$ cat src/rtl/i2s_pkg.sv
// i2s_pkg: shared types for the I2S capture front end.
// Channel modes, receiver states and the FIFO level width helper.
package i2s_pkg;

  typedef enum logic [1:0] {
    LEFT,
    RIGHT,
    STEREO,
    MONO_MIX
  } chan_mode_e;

  typedef enum logic [1:0] {
    SYNC,
    WAIT1,
    SHIFT,
    IDLE
  } rx_state_e;

  function automatic int level_w(input int depth);
    return $clog2(depth) + 1;
  endfunction

endpackage

$ cat src/rtl/i2s_rx_fifo_sync_fifo.sv
// sync_fifo: first-word-fall-through FIFO, accepts a push on full when
// a pop happens in the same cycle.
// Ports: push/push_data/push_drop in, pop_ready/pop_valid/pop_data out,
// level = entries held.
module sync_fifo
  import i2s_pkg::*;
#(
  parameter int W     = 25,
  parameter int DEPTH = 16
) (
  input  logic                      clk,
  input  logic                      reset,
  input  logic                      push,
  input  logic [W-1:0]              push_data,
  output logic                      push_drop,
  input  logic                      pop_ready,
  output logic                      pop_valid,
  output logic [W-1:0]              pop_data,
  output logic [level_w(DEPTH)-1:0] level
);

  localparam int AW = $clog2(DEPTH);
  localparam int LW = level_w(DEPTH);

  logic [W-1:0]  mem_q [DEPTH];
  logic [AW-1:0] wr_ptr_q, wr_ptr_d;
  logic [AW-1:0] rd_ptr_q, rd_ptr_d;
  logic [LW-1:0] level_q, level_d;
  logic          full, pop, wr_en;

  assign pop_valid = level_q != '0;
  // Empty FIFO presents zero so outputs are clean after reset.
  assign pop_data  = pop_valid ? mem_q[rd_ptr_q] : '0;
  assign level     = level_q;

  always_comb begin
    full      = level_q == LW'(DEPTH);
    pop       = pop_valid && pop_ready;
    wr_en     = push && (!full || pop);
    push_drop = push && !wr_en;
    wr_ptr_d  = wr_ptr_q + AW'(wr_en);
    rd_ptr_d  = rd_ptr_q + AW'(pop);
    level_d   = level_q + LW'(wr_en) - LW'(pop);
  end

  always_ff @(posedge clk) begin
    if (reset) begin
      wr_ptr_q <= '0;
      rd_ptr_q <= '0;
      level_q  <= '0;
    end else begin
      wr_ptr_q <= wr_ptr_d;
      rd_ptr_q <= rd_ptr_d;
      level_q  <= level_d;
    end
  end

  always_ff @(posedge clk) begin
    if (wr_en) mem_q[wr_ptr_q] <= push_data;
  end

endmodule

$ cat src/rtl/i2s_rx_fifo.sv
// i2s_rx_fifo: I2S receiver with channel filtering/mono mix and sample FIFO.
// Ports: clk, reset (sync, active-high); BCLK/LRCLK/DOUT async I2S inputs;
// m_data/m_chan/m_valid/m_ready sample stream; fifo_level entries held;
// overflow/frame_err sticky flags cleared by err_clr.
module i2s_rx_fifo
  import i2s_pkg::*;
#(
  parameter int SAMPLE_W   = 24,
  parameter int SLOT_W     = 32,
  parameter int CHAN_MODE  = 0,
  parameter int FIFO_DEPTH = 16
) (
  input  logic                           clk,
  input  logic                           reset,
  input  logic                           BCLK,
  input  logic                           LRCLK,
  input  logic                           DOUT,
  output logic [SAMPLE_W-1:0]            m_data,
  output logic                           m_chan,
  output logic                           m_valid,
  input  logic                           m_ready,
  output logic [level_w(FIFO_DEPTH)-1:0] fifo_level,
  output logic                           overflow,
  output logic                           frame_err,
  input  logic                           err_clr
);

  localparam chan_mode_e MODE = chan_mode_e'(CHAN_MODE[1:0]);
  localparam int CW = $clog2(SLOT_W + 1);

  // Synchronisers are left unreset so a reset mid-frame does not
  // fabricate an LRCLK edge when it releases.
  logic [1:0] bclk_sync_q, lrclk_sync_q, dout_sync_q;
  logic       bclk_prev_q, lrclk_prev_q;
  logic       bclk_rise, lr_edge, lrclk_s, dout_s;

  always_ff @(posedge clk) begin
    bclk_sync_q  <= {bclk_sync_q[0], BCLK};
    lrclk_sync_q <= {lrclk_sync_q[0], LRCLK};
    dout_sync_q  <= {dout_sync_q[0], DOUT};
    bclk_prev_q  <= bclk_sync_q[1];
    lrclk_prev_q <= lrclk_sync_q[1];
  end

  assign lrclk_s   = lrclk_sync_q[1];
  assign dout_s    = dout_sync_q[1];
  assign bclk_rise = bclk_sync_q[1] && !bclk_prev_q;
  assign lr_edge   = lrclk_s ^ lrclk_prev_q;

  rx_state_e             state_q, state_d;
  logic [CW-1:0]         cnt_q, cnt_d;
  logic [SAMPLE_W-1:0]   shift_q, shift_d;
  logic                  chan_q, chan_d;
  logic                  word_vld_q, word_vld_d;
  logic [SAMPLE_W-1:0]   left_q, left_d;
  logic                  left_vld_q, left_vld_d;
  logic                  push_q, push_d;
  logic [SAMPLE_W:0]     push_data_q, push_data_d;
  logic                  ovf_q, ovf_d;
  logic                  ferr_q, ferr_d;
  logic                  new_ferr, push_drop;
  logic signed [SAMPLE_W:0] mix_sum;

  always_comb begin
    state_d    = state_q;
    cnt_d      = cnt_q;
    shift_d    = shift_q;
    chan_d     = chan_q;
    word_vld_d = 1'b0;
    new_ferr   = 1'b0;
    unique case (state_q)
      SYNC: if (lr_edge) state_d = WAIT1;
      WAIT1: begin
        // First rise after the word-select change is the I2S delay bit.
        if (bclk_rise && !lr_edge) begin
          state_d = SHIFT;
          cnt_d   = '0;
        end
      end
      SHIFT: begin
        if (lr_edge) begin
          new_ferr = 1'b1;
          state_d  = WAIT1;
        end else if (bclk_rise) begin
          shift_d = {shift_q[SAMPLE_W-2:0], dout_s};
          cnt_d   = cnt_q + CW'(1);
          if (cnt_q == CW'(SAMPLE_W - 1)) begin
            chan_d     = lrclk_s;
            word_vld_d = 1'b1;
            state_d    = IDLE;
          end
        end
      end
      IDLE: if (lr_edge) state_d = WAIT1;
      default: state_d = SYNC;
    endcase
  end

  // shift_q holds the finished word while in IDLE, so it serves as the
  // capture latch for the push stage one clk later.
  always_comb begin
    mix_sum = $signed({shift_q[SAMPLE_W-1], shift_q})
            + $signed({left_q[SAMPLE_W-1], left_q});
    left_d      = left_q;
    left_vld_d  = left_vld_q;
    push_d      = 1'b0;
    push_data_d = push_data_q;
    if (word_vld_q) begin
      unique case (MODE)
        LEFT: begin
          push_d      = !chan_q;
          push_data_d = {1'b0, shift_q};
        end
        RIGHT: begin
          push_d      = chan_q;
          push_data_d = {1'b1, shift_q};
        end
        STEREO: begin
          push_d      = 1'b1;
          push_data_d = {chan_q, shift_q};
        end
        MONO_MIX: begin
          if (!chan_q) begin
            left_d     = shift_q;
            left_vld_d = 1'b1;
          end else begin
            left_vld_d  = 1'b0;
            push_d      = left_vld_q;
            push_data_d = {1'b0, SAMPLE_W'(mix_sum >>> 1)};
          end
        end
        default: ;
      endcase
    end
  end

  always_comb begin
    ovf_d  = (ovf_q && !err_clr) || push_drop;
    ferr_d = (ferr_q && !err_clr) || new_ferr;
  end

  always_ff @(posedge clk) begin
    if (reset) begin
      state_q     <= SYNC;
      cnt_q       <= '0;
      shift_q     <= '0;
      chan_q      <= 1'b0;
      word_vld_q  <= 1'b0;
      left_q      <= '0;
      left_vld_q  <= 1'b0;
      push_q      <= 1'b0;
      push_data_q <= '0;
      ovf_q       <= 1'b0;
      ferr_q      <= 1'b0;
    end else begin
      state_q     <= state_d;
      cnt_q       <= cnt_d;
      shift_q     <= shift_d;
      chan_q      <= chan_d;
      word_vld_q  <= word_vld_d;
      left_q      <= left_d;
      left_vld_q  <= left_vld_d;
      push_q      <= push_d;
      push_data_q <= push_data_d;
      ovf_q       <= ovf_d;
      ferr_q      <= ferr_d;
    end
  end

  sync_fifo #(
    .W     (SAMPLE_W + 1),
    .DEPTH (FIFO_DEPTH)
  ) u_fifo (
    .clk       (clk),
    .reset     (reset),
    .push      (push_q),
    .push_data (push_data_q),
    .push_drop (push_drop),
    .pop_ready (m_ready),
    .pop_valid (m_valid),
    .pop_data  ({m_chan, m_data}),
    .level     (fifo_level)
  );

  assign overflow  = ovf_q;
  assign frame_err = ferr_q;

endmodule

$ cat config.mk
export PLATFORM = asap7
export DESIGN_NAME = i2s_rx_fifo
export DESIGN_NICKNAME = d
export VERILOG_FILES = /design/src/rtl/i2s_pkg.sv /design/src/rtl/i2s_rx_fifo_sync_fifo.sv /design/src/rtl/i2s_rx_fifo.sv
export SDC_FILE = /design/constraint.sdc
export NUM_CORES = 1
export LEC_CHECK = 0
export ABC_AREA = 0
export BUFFER_PORTS_ARGS = -buffer_cell BUFx2_ASAP7_75t_R
export CAP_MARGIN = 20
export CORE_MARGIN = 0.75
export CORE_UTILIZATION = 50
export CORNER = TC
export DETAILED_ROUTE_END_ITERATION = 7
export GPL_TIMING_DRIVEN = 0
export PLACE_DENSITY = 0.72
export SKIP_LAST_GASP = 1
export SLEW_MARGIN = 20
export SYNTH_ARGS = -nofsm -noshare
export SYNTH_HDL_FRONTEND = slang
export SYNTH_SLANG_ARGS = --single-unit
$ cat constraint.sdc
# times in ps, capacitances in fF
create_clock -name clk -period 440 [get_ports clk]
set_input_delay 44 -clock clk [delete_from_list [all_inputs] [get_ports clk]]
set_output_delay 44 -clock clk [all_outputs]
set_load 10 [all_outputs]
==> summary by stage, run 1 <==
Job
The number of max-capacitance violations reported is 0.

Outcome
The flow ran to the end, but the final reports show violations. The checks that failed: negative setup slack.

Placed design
The number of input and output port buffers inserted is 37. The post-placement cell count is 2,636. Routability-driven placement finished with a final weighted congestion of 0.623.

The half-perimeter wire length after detailed placement is 5680 um. The pre-CTS worst setup slack is 66.3 ps.

Timing
Setup repair after global routing could not meet its margin everywhere. The clock skew is 13.5 ps. Subtracting the final worst setup slack from the clock period gives 450 ps. Dividing the final minimum period by the clock period gives 102%. The final hold violation count is 0. The setup TNS is -66.8 ps. The slew at the pin with the worst max-slew slack is 107 ps.

The count of pins over their slew limit was 0. In this run the tightest slew margin relative to its limit is 66.5%. On the final layout, the worst hold slack is 2.87 ps. Setup violations remaining at the end of the flow were counted as 19. Static timing analysis puts the maximum clock frequency at 2220 MHz. The final setup slack of the worst path is -9.55 ps.

Power
In this run the static leakage power is 394 nW. IR analysis of the VDD net gives a maximum drop of 3.87 mV. For this design the ratio of total power to cell area is 9790 nW/um2.

Routing
After detailed routing, the number of vias per cell comes to 7.86. The total vias in the final route is 21,300. The post-detailed-route DRC marker count is 0. The number of detailed-route iterations in the first pass is 4. The first routing iteration left 445 violations. The count of nets left with antenna violations once routing finished came out at 0.

After detailed routing, the total wire length is 7310 um. The routed length per placed instance is 2.70 um.

Setup path
The worst setup path is captured at an output pin. At the worst endpoint, the arrival time is 406 ps. In this run the worst path has a maximum fanout of 10. By startpoint and endpoint, the worst setup path is classified as reg2out. The critical path data required time is 396 ps. STA classifies the critical path startpoint as a register.

Cells and area
After the flow finishes, the layout carries non-filler instances totaling 2,710. The final standard cell utilization of the core is 54.9%. The repair_antennas step left the layout with diodes totalling 0. The number of nets in the final layout is 2,514. The fraction of final layout cells sized beyond drive strength 1 is 40.5%. The library cells used most frequently in the layout, excluding fill and tap cells, are DFFHQNx1, NAND2x1, INVx1. The layout overhead on the synthesized area is 8.36%. The commonest non-fill, non-tap cell in the layout is DFFHQNx1.

Floorplan
The area of the core is 622 um2. The floorplan die height is 26.6 um. 40 I/O pins were placed. The die covers 708 um2. In this run the horizontal extent of the chip is 26.6 um.

In this run the core area contains 92 standard-cell rows. The initial core utilization is 50.7%.

Yosys
Synthesis produced a netlist whose cell count is 2,415. The net count after synthesis is 2,423. The dominant cell type by area after synthesis is DFFHQNx1. After synthesis, the cell types taking the most area are DFFHQNx1, NAND2x1, OA211x2, AOI21x1, OA21x2. Synthesis inferred 466 register bits. After synthesis, the share of flip-flops with an asynchronous set or reset is 0%. The post-synthesis share of cell area spent on and, or, nand and nor gates is 21.5%. The average instance in the mapped netlist occupies 0.131 um2. For this run, the leading register cell type out of synthesis is DFFHQNx1. For this run, the number of Yosys warnings is 1. The adder-cell area share of the yosys netlist is 0.0647%.

The xor and xnor fraction of the mapped netlist area is 0.610%. The proportion of synthesized chip area in sequential cells is 43.1%. The synthesized netlist contains 38 unique library cells. The area fraction in compound gates after synthesis is 25.3%. The combinational family with the most area after synthesis is compound AO/OA/AOI/OAI gates. The portion of synthesized cell area occupied by the leading cell type is 43.1%. The netlist area before placement is 315 um2.

GRT
The pin count of the biggest net entering global routing is 25. The via count of the first global-routing pass came to 19,500. After global routing the overflow that remains totals 0.

The first global-routing pass estimated 10,900 um of wire. Global routing used 12.3% of the available tracks across all layers.

Clock network
The clock passes through at most 3 buffers. In this run, CTS created clock tree buffers numbering 26. At the later pin of the worst-skew pair, clock insertion delay measures 102 ps. The cell chosen for the clock root is BUFx8.

The clock drives 466 sinks. The CTS tree is built. CTS built an H-tree with a depth of 1. After clock tree synthesis, the clock-pin slew on the worst setup and hold paths is 19 ps.

Worst hold path
The path class of the tightest hold or removal check is in2reg.
## per-stage QoR
| stage | total power, mW | area [um2] |
|---|---|---|
| final | 3.34 | 342 |
| after global routing | 3.40 | 342 |
| after CTS | 3.32 | 341 |
| after detailed placement | 2.27 | 323 |
| after global placement | 2.27 | 323 |
| after floorplan | 2.08 | 315 |
## state kept, by name, summed over array words and instances (netlist names)
register and flops:
u_fifo.mem_q 384, push_data_q 24, shift_q 24, cnt_q 6, u_fifo.level 5, u_fifo.rd_ptr_q 4
u_fifo.wr_ptr_q 4, bclk_sync_q 2, dout_sync_q 2, lrclk_sync_q 2, state_q 2, bclk_prev_q 1
chan_q 1, frame_err 1, lrclk_prev_q 1, overflow 1, push_q 1, word_vld_q 1
## cell families (layout without fill, tap and decap cells)
kind of cell,Yosys count,in the layout
and+or+nand+nor,754,754
AOI/OAI and AO/OA,719,719
DFF,466,466
buffers and inverters,462,573
xor gates and xnor gates,12,12
adders and majority gates,1,1
other,1,1
## path summary, 6_finish.rpt
kind	start	slack, ps	endpoint	cells after the start
max reg2reg	u_fifo.level[1]$_SDFF_PP0_	90	u_fifo.level[4]$_SDFF_PP0_	10
max	u_fifo.rd_ptr_q[1]$_SDFF_PP0_	-10	m_data[13]	7
min	err_clr	3	overflow$_SDFF_PP0_	5
min reg2reg	lrclk_sync_q[0]$_DFF_P_	39	lrclk_sync_q[1]$_DFF_P_	1
## layout make-up
class / instances / area (um2)
buffer: 216 / 21.3
clock buffer: 41 / 11.1
clock inverter: 7 / 0.816
fill: 3051 / 281
inverter: 246 / 10.8
multi-input combinational: 1486 / 150
sequential: 466 / 136
tap: 184 / 5.37
tie: 1 / 0.0437
timing repair buffer: 63 / 6.28
## cells in the mapped netlist, types with 2 or more instances
cell,number
DFFHQNx1,466
AOI21x1,195
OA21x2,221
XNOR2x2,9
AO21x1,56
BUFx12f,2
AND3x2,5
AO221x1,24
BUFx4f,8
BUFx3,55
OR4x1,29
OR2x2,4
OA211x2,219
XOR2x2,3
AND4x2,10
AND4x1,2
INVx1,244
NAND2x1,421
BUFx2,127
NOR2x1,39
NAND2x2,6
AND3x1,17
OR3x1,8
AND3x4,2
AND2x2,207
BUFx6f,23
AND5x1,2
## layer usage
| layer | GRT usage (%) | wire, um |
|---|---|---|
| M2 | 27.8 | 2720 |
| M3 | 26.8 | 3740 |
| M4 | 2.56 | 684 |
| M5 | 2.01 | 160 |
| M6 | 0 | 0 |
| M7 | 0 | 0 |
## worst max-delay path, cell delays in order (launching register included)
cell and delay [ps]:
DFFHQNx1 59, BUFx6f 28, BUFx4f 30, BUFx4f 30
OA211x2 36, OR4x1 40, AO221x1 42, BUFx6f 28
## power by group
group	leakage, nW	switching, mW	internal, mW
logic	275	0.591	0.485
clock network	17.9	0.452	0.538
registers	101	0.00769	1.27
total	394	1.05	2.29
## timing repair
| action | CTS | global route |
|---|---|---|
| hold buffers | 18 | 0 |
| endpoints found under the hold margin | 13 | 0 |
| setup buffers | 8 | 0 |
| setup endpoints to repair | 24 | 24 |
| pin swaps | 3 | 0 |
| gates resized for setup | 136 | 23 |
Note: power is estimated with default switching activity, not from simulation.
==> inputs of run 2 (changes only) <==
CORE_MARGIN = 2.5   (was 0.75)
RECOVER_POWER = 50   (was default)
==> summary by stage, run 2 (same netlist as run 1, synthesis figures left out) <==
Floorplan
The floorplan die height is 30.1 um (was 26.6 um). The floorplan row count is 92 (unchanged). The horizontal die dimension was 30.1 um (was 26.6 um).

The area of the core is 622 um2 (unchanged). The die area is 907 um2 (was 708 um2). The number of placed I/O pins is 40 (unchanged). The initial core utilization was 50.7% (unchanged).

Cells and area
The final standard cell utilization of the core is 54.8% (was 54.9%). Most frequent cells in the layout: DFFHQNx1, NAND2x1, INVx1 (unchanged). Largest registers: u_fifo.mem_q x384, push_data_q x24, shift_q x24 (unchanged).

The layout overhead on the synthesized area is 8.18% (was 8.36%). The number of flip-flops in the largest register is 384 (unchanged). The commonest non-fill, non-tap cell in the layout is DFFHQNx1 (unchanged). The fraction of final layout cells sized beyond drive strength 1 was 39.9% (was 40.5%). The non-filler instance count after layout is 2,712 (was 2,710). The count of antenna diodes in the layout is 0 (unchanged).

The top register by number of flip-flops is u_fifo.mem_q (unchanged). The count of filler cells inserted in the layout was 3,038 (was 3,051). The number of nets in the final layout is 2,517 (was 2,514).

Power
The ratio of total power to cell area was 10,100 nW/um2 (was 9790 nW/um2). The overall power of the completed layout is 3.43 mW (was 3.34 mW). The worst IR drop on VDD is 3.87 mV (about the same).

The leakage power figure is 390 nW (was 394 nW).

Clock network
The clock sink count is 466 (unchanged). The number of levels in the clock H-tree is 1 (unchanged). The CTS tree is built (unchanged).

The maximum buffer depth of the clock tree is 3 (unchanged). The clock edge transition at the registers on the reported setup and hold paths came to 23 ps (was 19 ps). The total clock buffers created by CTS is 26 (unchanged). The insertion delay to the later sink of the worst-skew pair came to 102 ps (about the same). The cell chosen for the clock root is BUFx8 (unchanged).

Setup path
The kind of end point of the critical path is an output pin (unchanged). The largest driver fanout on the critical path is 10 (unchanged). The startpoint-to-endpoint class of the critical path is reg2out (unchanged). The register-to-register path setup slack is 51 ps (was 90 ps). The worst endpoint data arrival time was 410 ps (was 406 ps). The critical path data required time is 396 ps (about the same).

The sort of element at the start of the critical path is a register (unchanged).

Routing
The total vias in the final route came to 21,500 (was 21,300). The number of detailed-route iterations in the first pass is 4 (unchanged). The wire length on M2 came to 2780 um (was 2720 um).

The detailed router's first-iteration violation count is 445 (unchanged). The routed length per placed instance came to 2.72 um (was 2.70 um). The post-route antenna net violation count is 0 (unchanged). The post-detailed-route DRC marker count is 0 (unchanged).

The M3 wirelength from detailed routing came to 3730 um (was 3740 um). The post-detailed-routing wire length is 7370 um (was 7310 um). The length of routed M4 wiring is 751 um (was 684 um). The detail-routed via count per cell is 7.93 (was 7.86).

Timing
The clock skew is 11.6 ps (was 13.5 ps). The setup TNS was -120 ps (was -66.8 ps). The final critical-path share of the clock period is 103% (was 102%).

The final hold violation count is 0 (unchanged). The worst relative slew slack came to 68.3% (was 66.5%). The worst slack on hold paths is 4.92 ps (was 2.87 ps). The shortest clock period the worst path allows after layout is 454 ps (was 450 ps).

The final setup slack of the worst path is -13.6 ps (was -9.55 ps). Unrepaired setup endpoints after global routing: yes (unchanged). The count of pins over their slew limit came to 0 (unchanged). The slew at the pin with the worst max-slew slack is 102 ps (was 107 ps). The count of endpoints failing setup in the final report is 21 (was 19). The fmax came to 2200 MHz (was 2220 MHz).

GRT
The combined global-route utilization of all metal layers is 9.45% (was 12.3%). The via count of the first global-routing pass is 19,100 (was 19,500). The leftover overflow at the end of global routing was 0 (unchanged). The global-route wire length before repair came to 10,800 um (was 10,900 um). The pin count of the biggest net entering global routing is 25 (unchanged).

Placed design
The number of input and output port buffers inserted is 37 (unchanged). The half-perimeter wire length after detailed placement came to 5730 um (was 5680 um). The final RePlAce weighted congestion is 0.610 (was 0.623). The post-placement cell count came to 2,636 (unchanged).

Outcome
Violations in the final reports: negative setup slack (unchanged). Run status: complete, but fails checks (unchanged).

Job
The number of max-capacitance violations reported was 0 (unchanged).

Worst hold path
The class of the tightest hold or removal check is in2reg (unchanged).
==> run 2: path summary, 6_finish.rpt <==
| check | depth (start not counted) | end | from |
|---|---|---|---|
| hold / removal | 5 | frame_err$_SDFF_PP0_ | err_clr |
| setup reg to reg | 8 | u_fifo.mem_q[8][14]$_DFFE_PP_ | u_fifo.level[1]$_SDFF_PP0_ |
| setup / recovery | 6 | m_data[9] | u_fifo.rd_ptr_q[3]$_SDFF_PP0_ |
| hold reg to reg | 1 | bclk_sync_q[1]$_DFF_P_ | bclk_sync_q[0]$_DFF_P_ |
==> run 2: area by class of cell <==
cell class | instances | area (um2) | share of cell area, %
Timing Repair Buffer | 66 | 6.21 | 1.82
Clock inverter | 3 | 0.248 | 0.0727
Clock buffer | 44 | 13.0 | 3.81
Sequential cell | 466 | 136 | 39.9
Multi-Input combinational cell | 1486 | 149 | 43.8
Buffer | 216 | 20.2 | 5.92
Tie cell | 1 | 0.0437 | 0.0128
Tap cell | 184 | 5.37 | 1.57
Inverter | 246 | 10.8 | 3.17
==> run 2: routing by layer <==
metal	GRT usage, %	vias up	share of wire, %
M2	21.8	12000	38
M7	0	-	0
M1	-	8101	-
M3	20.4	1320	51
M4	2.13	110	10
M5	1.06	6	1.4
M6	0	0	0.095
==> run 2: what timing repair did <==
action | CTS | global route
hold buffers | 19 | 0
endpoints found under the setup margin | 24 | 24
resized for setup | 136 | 16
gates cloned | 0 | 1
endpoints found under the hold margin | 12 | 0
setup buffers | 9 | 0
pin swaps | 3 | 2
==> run 2: through the flow <==
stage	worst slack [ps]	instance area, um2
2_1_floorplan	96.1	315
3_3_place_gp	60.7	323
3_5_place_dp	62.8	323
4_1_cts	-6.81	342
5_1_grt	-16.6	341
6_report	-13.6	341
==> run 2: worst max-delay path, cell delays in order, from the launching register on <==
cell and delay [ps]:
DFFHQNx2 81, AND2x4 34, BUFx3 27, OA211x2 40, OR4x1 46, AO221x1 45, BUFx6f 29
==> run 2: power by group <==
group	internal, mW	leakage [nW]	total (mW)	switching, mW
logic	0.472	269	1.07	0.599
clock network	0.632	20.7	1.08	0.452
registers	1.27	101	1.28	0.00727
total	2.37	390	3.43	1.06
==> inputs of run 3 (changes only) <==
CTS_BUF_LIST = BUFx16f_ASAP7_75t_R   (was default)
==> summary by stage, run 3 (same netlist as run 1, synthesis figures left out) <==
Outcome
Run status: finished, final reports clean (was complete, but fails checks).

GRT
The busiest layer in global routing is M2 (unchanged). The via count of the first global-routing pass was 19,000 (was 19,100). The global-route wire length before repair is 10,800 um (about the same). The combined global-route utilization of all metal layers is 9.38% (was 9.45%). The pin count of the biggest net entering global routing is 25 (unchanged). The fraction of M2 tracks used by global routing came to 21.8% (about the same). The leftover overflow at the end of global routing is 0 (unchanged). The fraction of M3 tracks used by global routing is 20.2% (was 20.4%).

The fraction of M4 tracks used by global routing is 2.03% (was 2.13%).

Cells and area
The commonest non-fill, non-tap cell in the layout is DFFHQNx1 (unchanged). Largest registers: u_fifo.mem_q x384, push_data_q x24, shift_q x24 (unchanged). The layout overhead on the synthesized area is 7.14% (was 8.18%).

The number of nets in the final layout is 2,509 (was 2,517). The fraction of final layout cells sized beyond drive strength 1 is 39.7% (was 39.9%). The top register by number of flip-flops is u_fifo.mem_q (unchanged).

The non-filler instance count after layout was 2,704 (was 2,712). The number of flip-flops in the largest register is 384 (unchanged). Most frequent cells in the layout: DFFHQNx1, NAND2x1, INVx1 (unchanged). The count of antenna diodes in the layout is 0 (unchanged).

Timing
The final critical-path share of the clock period is 99.8% (was 103%). The fmax is 2280 MHz (was 2200 MHz). The final hold violation count is 0 (unchanged). The worst slack on hold paths is 8.94 ps (was 4.92 ps). The shortest clock period the worst path allows after layout is 439 ps (was 454 ps). Unrepaired setup endpoints after global routing: yes (unchanged).

The count of pins over their slew limit is 0 (unchanged). The clock skew is 12.0 ps (was 11.6 ps). The final setup slack of the worst path is 1.08 ps (was -13.6 ps).

The worst relative slew slack was 68.6% (was 68.3%). The slew at the pin with the worst max-slew slack is 100 ps (was 102 ps). The count of endpoints failing setup in the final report was 0 (was 21).

Floorplan
The floorplan die height is 30.1 um (unchanged). The die area was 907 um2 (unchanged). The number of placed I/O pins is 40 (unchanged). The floorplan row count came to 92 (unchanged). The horizontal die dimension was 30.1 um (unchanged). The initial core utilization is 50.7% (unchanged).

The area of the core was 622 um2 (unchanged).

Job
The number of max-capacitance violations reported was 0 (unchanged).

Setup path
The largest driver fanout on the critical path is 10 (unchanged). The critical path data required time was 396 ps (about the same). The number of buffers and inverters on the critical path is 4 (was 2). Critical-path cell list: BUFx6f > BUFx3 > BUFx3 > OA211x2 > OR4x1 > AO221x1 > BUFx6f (was AND2x4 > BUFx3 > OA211x2 > OR4x1 > AO221x1 > BUFx6f). The dominant delay contributor by cell family on the critical path is buffers and inverters (was compound AO/OA/AOI/OAI gates). The kind of end point of the critical path is an output pin (unchanged). The sort of element at the start of the critical path is a register (unchanged). The cell at the slowest stage of the critical path is DFFHQNx1 (was DFFHQNx2). The worst stage delay on the critical path was 59 ps (was 81 ps).

The worst endpoint data arrival time is 395 ps (was 410 ps). The startpoint-to-endpoint class of the critical path was reg2out (unchanged).

Clock network
The clock edge transition at the registers on the reported setup and hold paths is 18 ps (was 23 ps). The maximum buffer depth of the clock tree is 3 (unchanged). The number of levels in the clock H-tree is 1 (unchanged).

The clock sink count is 466 (unchanged). The total clock buffers created by CTS came to 26 (unchanged). The cell chosen for the clock root is BUFx16f (was BUFx8).

The CTS tree is built (unchanged). The insertion delay to the later sink of the worst-skew pair came to 83 ps (was 102 ps).

Routing
The detail-routed via count per cell is 7.99 (was 7.93). The post-route antenna net violation count was 0 (unchanged). The total vias in the final route came to 21,600 (was 21,500).

The number of detailed-route iterations in the first pass was 5 (was 4). The post-detailed-route DRC marker count was 0 (unchanged). The M3 wirelength from detailed routing is 3680 um (was 3730 um).

The detailed router's first-iteration violation count is 425 (was 445). The post-detailed-routing wire length came to 7330 um (was 7370 um). The length of routed M4 wiring was 731 um (was 751 um).

The routed length per placed instance is 2.71 um (was 2.72 um). The wire length on M2 is 2800 um (was 2780 um).

Placed design
The final RePlAce weighted congestion is 0.610 (unchanged). The number of input and output port buffers inserted is 37 (unchanged). The post-placement cell count is 2,636 (unchanged). The pre-CTS worst setup slack is 62.8 ps (unchanged). The half-perimeter wire length after detailed placement is 5730 um (unchanged).

Power
The overall power of the completed layout is 3.32 mW (was 3.43 mW). The leakage power figure is 384 nW (was 390 nW). The ratio of total power to cell area is 9820 nW/um2 (was 10,100 nW/um2). The worst IR drop on VDD came to 4.20 mV (was 3.87 mV).

Worst hold path
The class of the tightest hold or removal check was in2reg (unchanged).
[run 3: changes by cell type in the layout (fill, tap and decap cells not counted), sizes merged]
cell	before	now
BUF	326	309
INV	249	258
[run 3: per-layer routing]
metal  share of wire, %  vias up
M2                   38    12200
M7                    0        -
M6                    0        0
M5                  1.6        0
M3                   50     1254
M4                   10       98
M1                    -     8085
[run 3: path summary, 6_finish.rpt]
check / from / cells after the start / slack (ps) / end
hold reg to reg: dout_sync_q[0]$_DFF_P_ / 1 / 42 / dout_sync_q[1]$_DFF_P_
setup / recovery: u_fifo.rd_ptr_q[1]$_SDFF_PP0_ / 7 / 1 / m_data[9]
setup reg to reg: u_fifo.level[1]$_SDFF_PP0_ / 8 / 49 / u_fifo.mem_q[8][14]$_DFFE_PP_
hold / removal: err_clr / 4 / 9 / frame_err$_SDFF_PP0_
[run 3: through the flow]
step	utilization [%]	TNS [ps]	area (um2)
floorplan	-	0	315
global placement	52.0	0	323
detailed placement	52.0	0	323
CTS	54.3	-1.20	338
global route	54.3	-3.23	338
finish	54.3	0	338
[run 3: power by group]
group	switching, mW	internal, mW
Sequential	0.00862	1.27
Clock	0.458	0.553
Combinational	0.588	0.439
Total	1.05	2.26
[run 3: final cells by class]
class                      count  area [um2]
fill                        3052         285
multi-input combinational   1486         149
sequential                   466         136
buffer                       216        19.4
clock buffer                  35        11.2
inverter                     246        10.8
tap                          184        5.37
timing repair buffer          58        4.94
clock inverter                12       0.758
tie                            1      0.0437
[run 3: worst reg2reg max path, delay by kind of cell (launching register included)]
kind,cells,stage delay [ps]
flip-flops,1,62
AO/OA/AOI/OAI,1,22
AND/OR/NAND/NOR,4,155
buffers and inverters,3,132
[run 3: what timing repair did]
action                                  in CTS  in global routing
endpoints found under the hold margin       10                  0
resized for setup                           65                 32
gates cloned                                 0                  0
hold buffers                                14                  0
endpoints found under the setup margin      24                 23
setup buffers                                2                  5
pin swaps                                    0                  2
